### config.mk
export PLATFORM = ihp-sg13g2
export DESIGN_NAME = bram_read_arb
export DESIGN_NICKNAME = d
export VERILOG_FILES = /design/src/rtl/bram_read_arb.sv
export SDC_FILE = /design/constraint.sdc
export NUM_CORES = 1
export LEC_CHECK = 0
export BUFFER_PORTS_ARGS = -buffer_cell sg13g2_buf_2
export CAP_MARGIN = 20
export CORE_AREA = 20 20 83 86
export DETAILED_ROUTE_END_ITERATION = 16
export DIE_AREA = 0 0 103 106
export MAX_ROUTING_LAYER = Metal4
export SLEW_MARGIN = 20
export SYNTH_ARGS = -nofsm -noshare
export SYNTH_HDL_FRONTEND = slang
export SYNTH_SLANG_ARGS = --single-unit
### constraint.sdc
create_clock -name clk -period 1.24 [get_ports clk]
set_clock_uncertainty 0.1 [all_clocks]
set_input_delay 0.248 -clock clk [delete_from_list [all_inputs] [get_ports clk]]
set_output_delay 0.248 -clock clk [all_outputs]
set_load 0.01 [all_outputs]
### src/rtl/bram_read_arb.sv
// bram_read_arb: two-requester read arbiter in front of a synchronous-read
// BRAM with one cycle of read latency. Each accepted request walks
// IDLE -> RD -> CAP -> ACK, giving a fixed three-cycle grant-to-ack latency.
// Optional feature macro: RR_ARB_EN selects round-robin arbitration;
// when undefined, requester 0 has fixed priority.
module bram_read_arb #(
  parameter int DEPTH = 10,
  parameter int AW    = 4,
  parameter int DW    = 4
) (
  input  logic          clk,
  input  logic          rst,
  input  logic          req0,
  input  logic [AW-1:0] addr0,
  input  logic          req1,
  input  logic [AW-1:0] addr1,
  output logic          gnt0,
  output logic          gnt1,
  output logic          ack0,
  output logic          ack1,
  output logic [DW-1:0] rdata,
  output logic          err,
  output logic          busy,
  output logic [AW-1:0] bram_addr,
  input  logic [DW-1:0] bram_data
);

  typedef enum logic [1:0] {
    IDLE,
    RD,
    CAP,
    ACK
  } state_t;

  state_t r_state;
  logic   r_owner;   // 1 when requester 1 owns the transaction
  logic   r_bad;     // accepted address was outside 0..DEPTH-1
`ifdef RR_ARB_EN
  logic   r_ptr;     // requester that wins the next tie
`endif

  logic          w_pick1;
  logic [AW-1:0] w_addr;
  logic          w_oob;

  // Arbitration choice and range check of the winning address
  always_comb begin
    w_pick1 = 1'b0;
`ifdef RR_ARB_EN
    w_pick1 = req1 & (~req0 | r_ptr);
`else
    w_pick1 = ~req0;
`endif
    w_addr = w_pick1 ? addr1 : addr0;
    w_oob  = (32'(w_addr) >= 32'(DEPTH));
  end

  // Transaction FSM with registered pulse, data and address outputs
  always_ff @(posedge clk or posedge rst) begin
    if (rst) begin
      r_state   <= IDLE;
      r_owner   <= 1'b0;
      r_bad     <= 1'b0;
`ifdef RR_ARB_EN
      r_ptr     <= 1'b0;
`endif
      gnt0      <= 1'b0;
      gnt1      <= 1'b0;
      ack0      <= 1'b0;
      ack1      <= 1'b0;
      err       <= 1'b0;
      busy      <= 1'b0;
      rdata     <= '0;
      bram_addr <= '0;
    end else begin
      gnt0 <= 1'b0;
      gnt1 <= 1'b0;
      ack0 <= 1'b0;
      ack1 <= 1'b0;
      err  <= 1'b0;
      case (r_state)
        IDLE: begin
          if (req0 || req1) begin
            r_state <= RD;
            busy    <= 1'b1;
            r_owner <= w_pick1;
            r_bad   <= w_oob;
            gnt0    <= ~w_pick1;
            gnt1    <= w_pick1;
            // Out-of-range reads leave the BRAM address untouched
            if (!w_oob) bram_addr <= w_addr;
`ifdef RR_ARB_EN
            r_ptr   <= ~w_pick1;
`endif
          end
        end
        RD: begin
          r_state <= CAP;
        end
        CAP: begin
          r_state <= ACK;
          rdata   <= r_bad ? '0 : bram_data;
        end
        ACK: begin
          r_state <= IDLE;
          busy    <= 1'b0;
          ack0    <= ~r_owner;
          ack1    <= r_owner;
          err     <= r_bad;
        end
        default: begin
          r_state <= IDLE;
          busy    <= 1'b0;
        end
      endcase
    end
  end

endmodule

=== Word-level counts from Yosys, hierarchy flattened ===
Index checks and enable logic that the tools add are counted.

* Equality and inequality tests: 4
* Bitwise operators: 3
* Reductions and logical operators: 6
* Multiplexer cells: 13
* Order comparisons: 1

{| class="wikitable"
|+ Operator list
! cell !! number
|-
| two-way mux 1 bit || 8
|-
| two-way mux 4 bit || 2
|-
| one-hot mux 2 bit (4 select lines) || 1
|-
| equality test 2 bit (second input constant) || 2
|-
| greater-or-equal comparator 4 bit (second input constant) || 1
|-
| AND reduction 2 bit || 2
|-
| NOT 1 bit || 3
|-
| AND reduction 3 bit || 1
|-
| equality test 2 x 1 -> 1 bit (second input constant) || 1
|-
| zero test 2 bit || 1
|-
| two-way mux 2 bit || 1
|-
| != test 2 bit (second input constant) || 1
|-
| one-hot mux 1 bit (2 select lines) || 1
|-
| nonzero test 2 bit || 1
|-
| logical OR 1 bit || 1
|}

* Flip-flop bits (word level): 18
* Bits of input ports: 16
* Word-level logic and storage cells: 38
* Output and inout port bits: 14

=== Longest topological paths before layout ===
Gate-level depths: netlist of run 1.

* Word-level depth: 4
* Depth in mapped cells: 5
* Mapped depth without buffers: 4

=== Worst setup path after synthesis of run 1 ===
No wires, ideal clock.

* Kind: input port to flip-flop
* Start: input req0
* End: register bram_addr[0]
* Arrival time: 0.795 ns
* Library setup time: 0.118 ns
* Data required time: 1.022 ns
* Setup slack: 0.226 ns
* Buffers on the path: 0
* Cell stages on the path: 4
* Cell sequence: nor2_2 -> nor3_2 -> nand3_1 -> mux2_1

* Cells in the longest elaborated chain, start to end: 4
* Elaborated cells on any way between the ends: 5

{| class="wikitable"
|+ Ends and longest elaborated chain
! what !! line !! source
|-
| start: declaration || 13 || <nowiki>input logic req0,</nowiki>
|-
| two-way mux 4 bit || 54 || <nowiki>w_addr = w_pick1 ? addr1 : addr0;</nowiki>
|-
| greater-or-equal comparator 4 bit || 55 || <nowiki>w_oob = (32'(w_addr) >= 32'(DEPTH));</nowiki>
|-
| NOT 1 bit (no source line) || - ||
|-
| AND reduction 3 bit (no source line) || - ||
|-
| end signal: assignment || 91 || <nowiki>if (!w_oob) bram_addr <= w_addr;</nowiki>
|-
| end: declaration || 24 || <nowiki>output logic [AW-1:0] bram_addr,</nowiki>
|}

Several ways; a longest one is shown, not always the timed one.
A chain may end at the register's enable or synchronous reset.

=== Worst setup path in the final report of run 1 ===
* Start: register r_state[1]
* End: register rdata[2]

* Cells in the longest elaborated chain, start to end: 1

{| class="wikitable"
|+ Ends and longest elaborated chain
! what !! line !! source
|-
| start: declaration || 35 || <nowiki>state_t r_state;</nowiki>
|-
| start signal: assignment || 61 || <nowiki>r_state <= IDLE;</nowiki>
|-
| start signal: assignment || 84 || <nowiki>r_state <= RD;</nowiki>
|-
| start signal: assignment || 98 || <nowiki>r_state <= CAP;</nowiki>
|-
| equality test 2 bit || 81 || <nowiki>case (r_state)</nowiki>
|-
| end signal: assignment || 102 || <nowiki>rdata <= r_bad ? '0 : bram_data;</nowiki>
|-
| end: declaration || 21 || <nowiki>output logic [DW-1:0] rdata,</nowiki>
|}

No other way between the ends.

==> flow_summary_export.csv, run 1 <==
group,metric,value,unit
floorplan,fp-row-count,16,
clock_network,clk_path_buf_depth,2,
routing,drc,0,
power,p_sw_share,22.0,%
synthesis,syn_area,1380,µm²
global_route,grt_pass1_wl,3860,µm
power,p_sw,414,µW
floorplan,die_y,106,µm
global_route,grt-busiest-layer,"Metal2",
power,leakage,0.136,µW
power,power_frac_clock,11.0,%
sta,max-slew-margin-rel,91.1,%
flow_run,cap_violations,0,
synthesis,synth_compound_area_share,5.14,%
global_route,use_metal4,0,%
power,powerDensity,1100,nW/µm²
global_route,grt_max_degree,9,
floorplan,die_w,103,µm
power,combPwrFrac,24.1,%
layout,syn2layout_area_growth,24.8,%
worst_setup_path,critPathRequiredTime,1.21,ns
sta,setup_viol,0,
synthesis,synthMuxAreaShare,13.2,%
routing,wl,2510,µm
sta,max_freq,1.05,GHz
power,seq_power_share,64.9,%
worst_setup_path,setup.worst_path.start_class,"flip-flop",
synthesis,seq_area_frac_synth,64.0,%
place,gp_congestion,0.646,
sta,final.setup.tns,0,ns
synthesis,synthSimpleGateAreaFrac,15.2,%
floorplan,coreArea,3770,µm²
synthesis,synth.distinct_cells,19,
global_route,antenna_found_initial,0,
synthesis,syn_area_per_cell,22.6,µm²
place,dp_hpwl,2050,µm
sta,drv_fanout,0,
routing,vias,523,
global_route,metal2_usage,8.41,%
layout,diodes,0,
layout,stdcell_count,100,
synthesis,synth_seq_cells,18,
synthesis,syn_nets,77,
routing,drt_iter0_drc,29,
sta,fin_crit_sh,77.1,%
global_route,first_global_vias,582,
synthesis,syn_inst,61,
clock_network,clk_root_buffer_cell,"buf_2",
worst_setup_path,crit_path_end_kind,"flip-flop",
clock_network,clk_latency,0.18,ns
clock_network,cts_tree,"done",
clock_network,htree_levels,2,
layout,multiInputGateArea,475,µm²
clock_network,postCtsSetupBuffers,0,
floorplan,io_pins,30,
clock_network,cts_hold_buf,0,
layout,n_fill_cell,235,
routing,viasPerCell,5.23,
synthesis,synth_xor_area_share,1.05,%
sta,drv_slew,0,
clock_network,cts_buffers,5,
routing,drt-wirelength-per-cell,25.1,µm
routing,drtAntennaViolNets,0,
clock_network,clkSlewWorstSetupHoldPaths,0.06,ns
power,p_int,1470,µW
worst_setup_path,critPathMaxFanout,6,
worst_setup_path,critPathArrivalTime,0.92,ns
place,io_buffer_count,29,
global_route,grt_usage,4.74,%
synthesis,synth_comb_area_leader,"simple AND/OR/NAND/NOR gates",
place,post-place-ws,0.147,ns
power,vdd_ir_drop_max,5.36,mV
global_route,grt_overflow,0,
clock_network,ctsResizeCount,0,
layout,fin_nets,116,
status,run_status,"finished, final reports clean",
layout,seqCellArea,882,µm²
floorplan,tapCellCount,0,
sta,rsz0062_at_grt,"false",
sta,hold_viol,0,
layout,utilization,45.5,%
power,power,1880,µW
global_route,grt_use_metal3,5.50,%
sta,setup_slack,0.284,ns
layout,drive_above_1_share,37.0,%
clock_network,clock_sinks,18,
hold_path,hold_path.class,"in -> reg",
worst_setup_path,critPathKind,"reg -> reg",
synthesis,ys_warn_count,1,
sta,period_minus_slack,0.956,ns
floorplan,die_area,10900,µm²
place,dpl.cell_count,93,
sta,worst_pin_slew,0.224,ns
routing,drtPass1Iterations,2,
floorplan,start_util,36.5,%
==> cells in the mapped netlist <==
cell	count	share of area, %
mux2_1	10	13
nor2_2	1	0.79
buf_2	1	0.66
a21o_1	2	1.8
a21oi_1	4	2.6
and2_1	2	1.3
or2_1	1	0.66
nor2_1	5	2.6
inv_1	2	0.79
nand3_1	1	0.66
o21ai_1	1	0.66
nand2_1	1	0.53
xor2_1	1	1.1
nor2b_1	6	4.0
dfrbpq_1	18	64
nand3b_1	1	0.92
nor3_2	1	1.2
nor3_1	1	0.66
and3_1	2	1.8
==> worst max-delay path: stages, from the launching register on <==
cell and delay (ns):
dfrbpq_1 0.26, inv_1 0.07, nor2_1 0.20, mux2_1 0.21
==> power by group through the flow <==
| stage | clock (µW) | sequential (µW) | combinational [µW] |
|---|---|---|---|
| floorplan | 0 | 1250 | 239 |
| global placement | 0 | 1230 | 465 |
| detailed placement | 0 | 1240 | 470 |
| CTS | 214 | 1230 | 468 |
| global route | 234 | 1240 | 506 |
| finish | 207 | 1220 | 454 |
==> sequential cells by signal (all words and copies together) (netlist names) <==
signal     count
r_bad          1
bram_addr      4
busy           1
r_owner        1
gnt0           1
ack1           1
ack0           1
r_state        2
gnt1           1
rdata          4
err            1
==> layout make-up <==
class / count / share of cell area [%]
inverters: 2 / 0.634
repair buffers: 33 / 17.1
multi-input cells: 40 / 27.7
clock inverters: 2 / 0.634
clock buffers: 5 / 2.64
flip-flops and latches: 18 / 51.3
==> cells by family after synthesis <==
group,Yosys count
DFF,18
xor gates and xnor gates,1
buffers and inverters,3
and+or+nand+nor,22
muxes,10
AOI/OAI and AO/OA,7
==> per-stage QoR <==
step / area [µm²] / hold WS [ns]
global placement: 1660 / 0.160
global route: 1720 / 0.121
CTS: 1720 / 0.133
floorplan: 1380 / 0.143
detailed placement: 1660 / 0.165
finish: 1720 / 0.134
==> placed cells by master (no fill, tap or decap), drive strengths merged <==
cell	count
nor2b	6
buf	38
xor2	1
and2	2
a21oi	4
nor2	6
dfrbpq	18
and3	2
nand3b	1
nand3	1
or2	1
nor3	2
inv	4
nand2	1
a21o	2
mux2	10
o21ai	1
==> routing by layer <==
layer / routed length, µm / vias up
Metal1: - / 298
Metal3: 1150 / 0
Metal2: 1360 / 225
Metal4: 0 / 0
Metal5: 0 / -
==> worst paths after layout <==
path | start | to | slack [ns] | cells after the start
setup / recovery | r_state[1] | rdata[2] | 0.28 | 3
hold reg to reg | r_owner | ack0 | 0.18 | 1
hold / removal | req0 | gnt1 | 0.13 | 2
max in group asynchronous | rst | ack1 | 0.52 | 3
setup reg to reg | r_state[1] | rdata[2] | 0.28 | 3
min in group asynchronous | rst | bram_addr[3] | 0.28 | 2
Note: power is estimated with default switching activity, not from simulation.
==> run 2, diff against run 1 <==
clock period = 0.9 ns   (was 1.24 ns; I/O delays follow)
==> run 2 against run 1 <==
Net effect: critical path depth is 1 higher; die area stayed put; clock power is 53% higher; via count is 13% higher; power is 44% higher; largest power group unchanged; highest routed layer is now Metal4; count of clock-buffer cells in the layout is 1 higher; maximum frequency is 11% higher; hold slack worse by 0.023 ns; non-clock buffer count is 10 higher.
==> flow_summary_export.csv, run 2 (synthesized netlist as in run 1, its figures left out) <==
group,metric,value,unit
floorplan,die_w,103,µm
floorplan,fp-row-count,16,
routing,vias,593,
layout,reg_top3,"bram_addr: 4 flops, rdata: 4 flops, r_state: 2 flops",
routing,drtPass1Iterations,2,
sta,period_minus_slack,0.865,ns
clock_network,clkSlewWorstSetupHoldPaths,0.06,ns
place,dp_hpwl,2200,µm
power,leakage,0.130,µW
routing,wl,2860,µm
sta,hold_viol,0,
worst_setup_path,cpMaxStageDelayCell,"dfrbpq_2",
global_route,use_metal4,0,%
global_route,grt_max_degree,9,
power,powerDensity,1470,nW/µm²
worst_setup_path,path_cells,"nor3_2 -> nand3_1 -> buf_4 -> mux2_1",
layout,syn2layout_area_growth,34.4,%
sta,drv_slew,0,
clock_network,clk_root_buffer_cell,"buf_2",
worst_setup_path,critPathKind,"reg -> reg",
worst_setup_path,critPathMaxFanout,6,
layout,drive_above_1_share,39.6,%
global_route,first_global_vias,676,
routing,drt-wirelength-per-cell,25.7,µm
floorplan,die_area,10900,µm²
layout,fin_area,1850,µm²
hold_path,hold_path.class,"in -> reg",
global_route,grt_use_metal3,6.52,%
worst_setup_path,crit_buf_inv,1,
sta,hold_slack,0.111,ns
layout,layout_commonest_cell,"buf_2",
clock_network,clk_path_buf_depth,2,
floorplan,coreArea,3770,µm²
clock_network,htree_levels,2,
clock_network,clk_latency,0.19,ns
routing,viasPerCell,5.34,
global_route,grt_usage,5.74,%
routing,wl_metal4,45,µm
place,gp_congestion,0.661,
place,io_buffer_count,29,
routing,drt_iter0_drc,20,
floorplan,die_y,106,µm
global_route,grt_pass1_wl,4620,µm
worst_setup_path,critPathArrivalTime,0.84,ns
sta,setup_viol,0,
sta,max_freq,1.16,GHz
floorplan,start_util,36.5,%
global_route,grt-busiest-layer,"Metal2",
sta,fin_crit_sh,96.1,%
layout,diodes,0,
routing,drc,0,
global_route,metal2_usage,10.4,%
worst_setup_path,cp_slowest_stage_delay,0.22,ns
worst_setup_path,setup.worst_path.start_class,"flip-flop",
layout,multiInputGateArea,475,µm²
sta,max-slew-margin-rel,90.4,%
worst_setup_path,crit_family,"flip-flops",
worst_setup_path,critPathRequiredTime,0.87,ns
global_route,grt_overflow,0,
floorplan,tapCellCount,0,
layout,fin_nets,126,
floorplan,io_pins,30,
layout,n_fill_cell,225,
flow_run,cap_violations,0,
clock_network,cts_hold_buf,0,
sta,rsz0062_at_grt,"true",
global_route,antenna_found_initial,0,
clock_network,cts_buffers,5,
routing,drtAntennaViolNets,0,
status,run_status,"finished, final reports clean",
layout,seqCellArea,884,µm²
routing,drt-metal2-wl,1450,µm
layout,final_cell_mix,"buf_2 (37), dfrbpq_1 (17), mux2_1 (10)",
sta,drv_fanout,0,
power,vdd_ir_drop_max,8.35,mV
place,placed_area,1770,µm²
clock_network,cts_tree,"done",
worst_setup_path,crit_path_end_kind,"flip-flop",
clock_network,clock_sinks,18,
routing,dr_wl_metal3,1360,µm
sta,worst_pin_slew,0.240,ns
-- run 2: changes by cell type in the layout (fill, tap and decap cells not counted) --
| cell | delta |
|---|---|
| buf_1 | +5 |
| buf_2 | +2 |
| buf_8 | +2 |
| buf_4 | +2 |
| dfrbpq_1 | -1 |
| dfrbpq_2 | +1 |
-- run 2: layout make-up --
cell class              instances  share of cell area (%)
multi-input cells              40                    25.7
clock buffers                   6                    2.84
repair buffers                 43                    22.5
flip-flops and latches         18                    47.7
clock inverters                 2                   0.588
inverters                       2                   0.588
-- run 2: where the power goes --
group	switching, µW	internal, µW	total (µW)
logic	296	422	718
clock network	187	130	317
registers	138	1540	1680
-- run 2: metal layers --
| metal | up-vias | share of wire (%) |
|---|---|---|
| Metal1 | 321 | - |
| Metal2 | 266 | 51 |
| Metal3 | 6 | 48 |
| Metal4 | 0 | 1.6 |
| Metal5 | - | 0 |
-- run 2: worst paths after layout --
path	from	endpoint	slack (ns)	depth (start not counted)
setup / recovery	r_state[1]	bram_addr[2]	0.04	4
hold / removal	addr0[3]	bram_addr[3]	0.11	3
setup reg to reg	r_state[1]	bram_addr[2]	0.04	4
max in group asynchronous	rst	r_state[0]	0.27	3
min in group asynchronous	rst	rdata[1]	0.30	2
hold reg to reg	r_owner	ack0	0.19	1
-- run 2: worst reg2reg max path: cells and delay by family (launching register included) --
kind | cells | stage delay [ns]
flip-flops | 1 | 0.22
multiplexers | 1 | 0.13
AND/OR/NAND/NOR | 2 | 0.20
buffers and inverters | 1 | 0.10
-- run 2: timing repair --
item	in CTS	in global routing
endpoints found under the setup margin	4	7
resized for setup	0	0
setup buffers	1	1
pin swaps	1	0
-- run 2: stage by stage --
step / setup WS (ns) / instances / power [µW] / utilization, % / setup TNS (ns)
finish: 0.0351 / 111 / 2710 / 49.0 / 0
global placement: -0.0826 / 101 / 2380 / 46.8 / -0.288
detailed placement: -0.138 / 101 / 2410 / 46.8 / -0.508
floorplan: -0.0684 / 61 / 2050 / - / -0.225
global route: -0.0237 / 111 / 2870 / 49.0 / -0.0672
CTS: 0.0184 / 110 / 2740 / 48.8 / 0
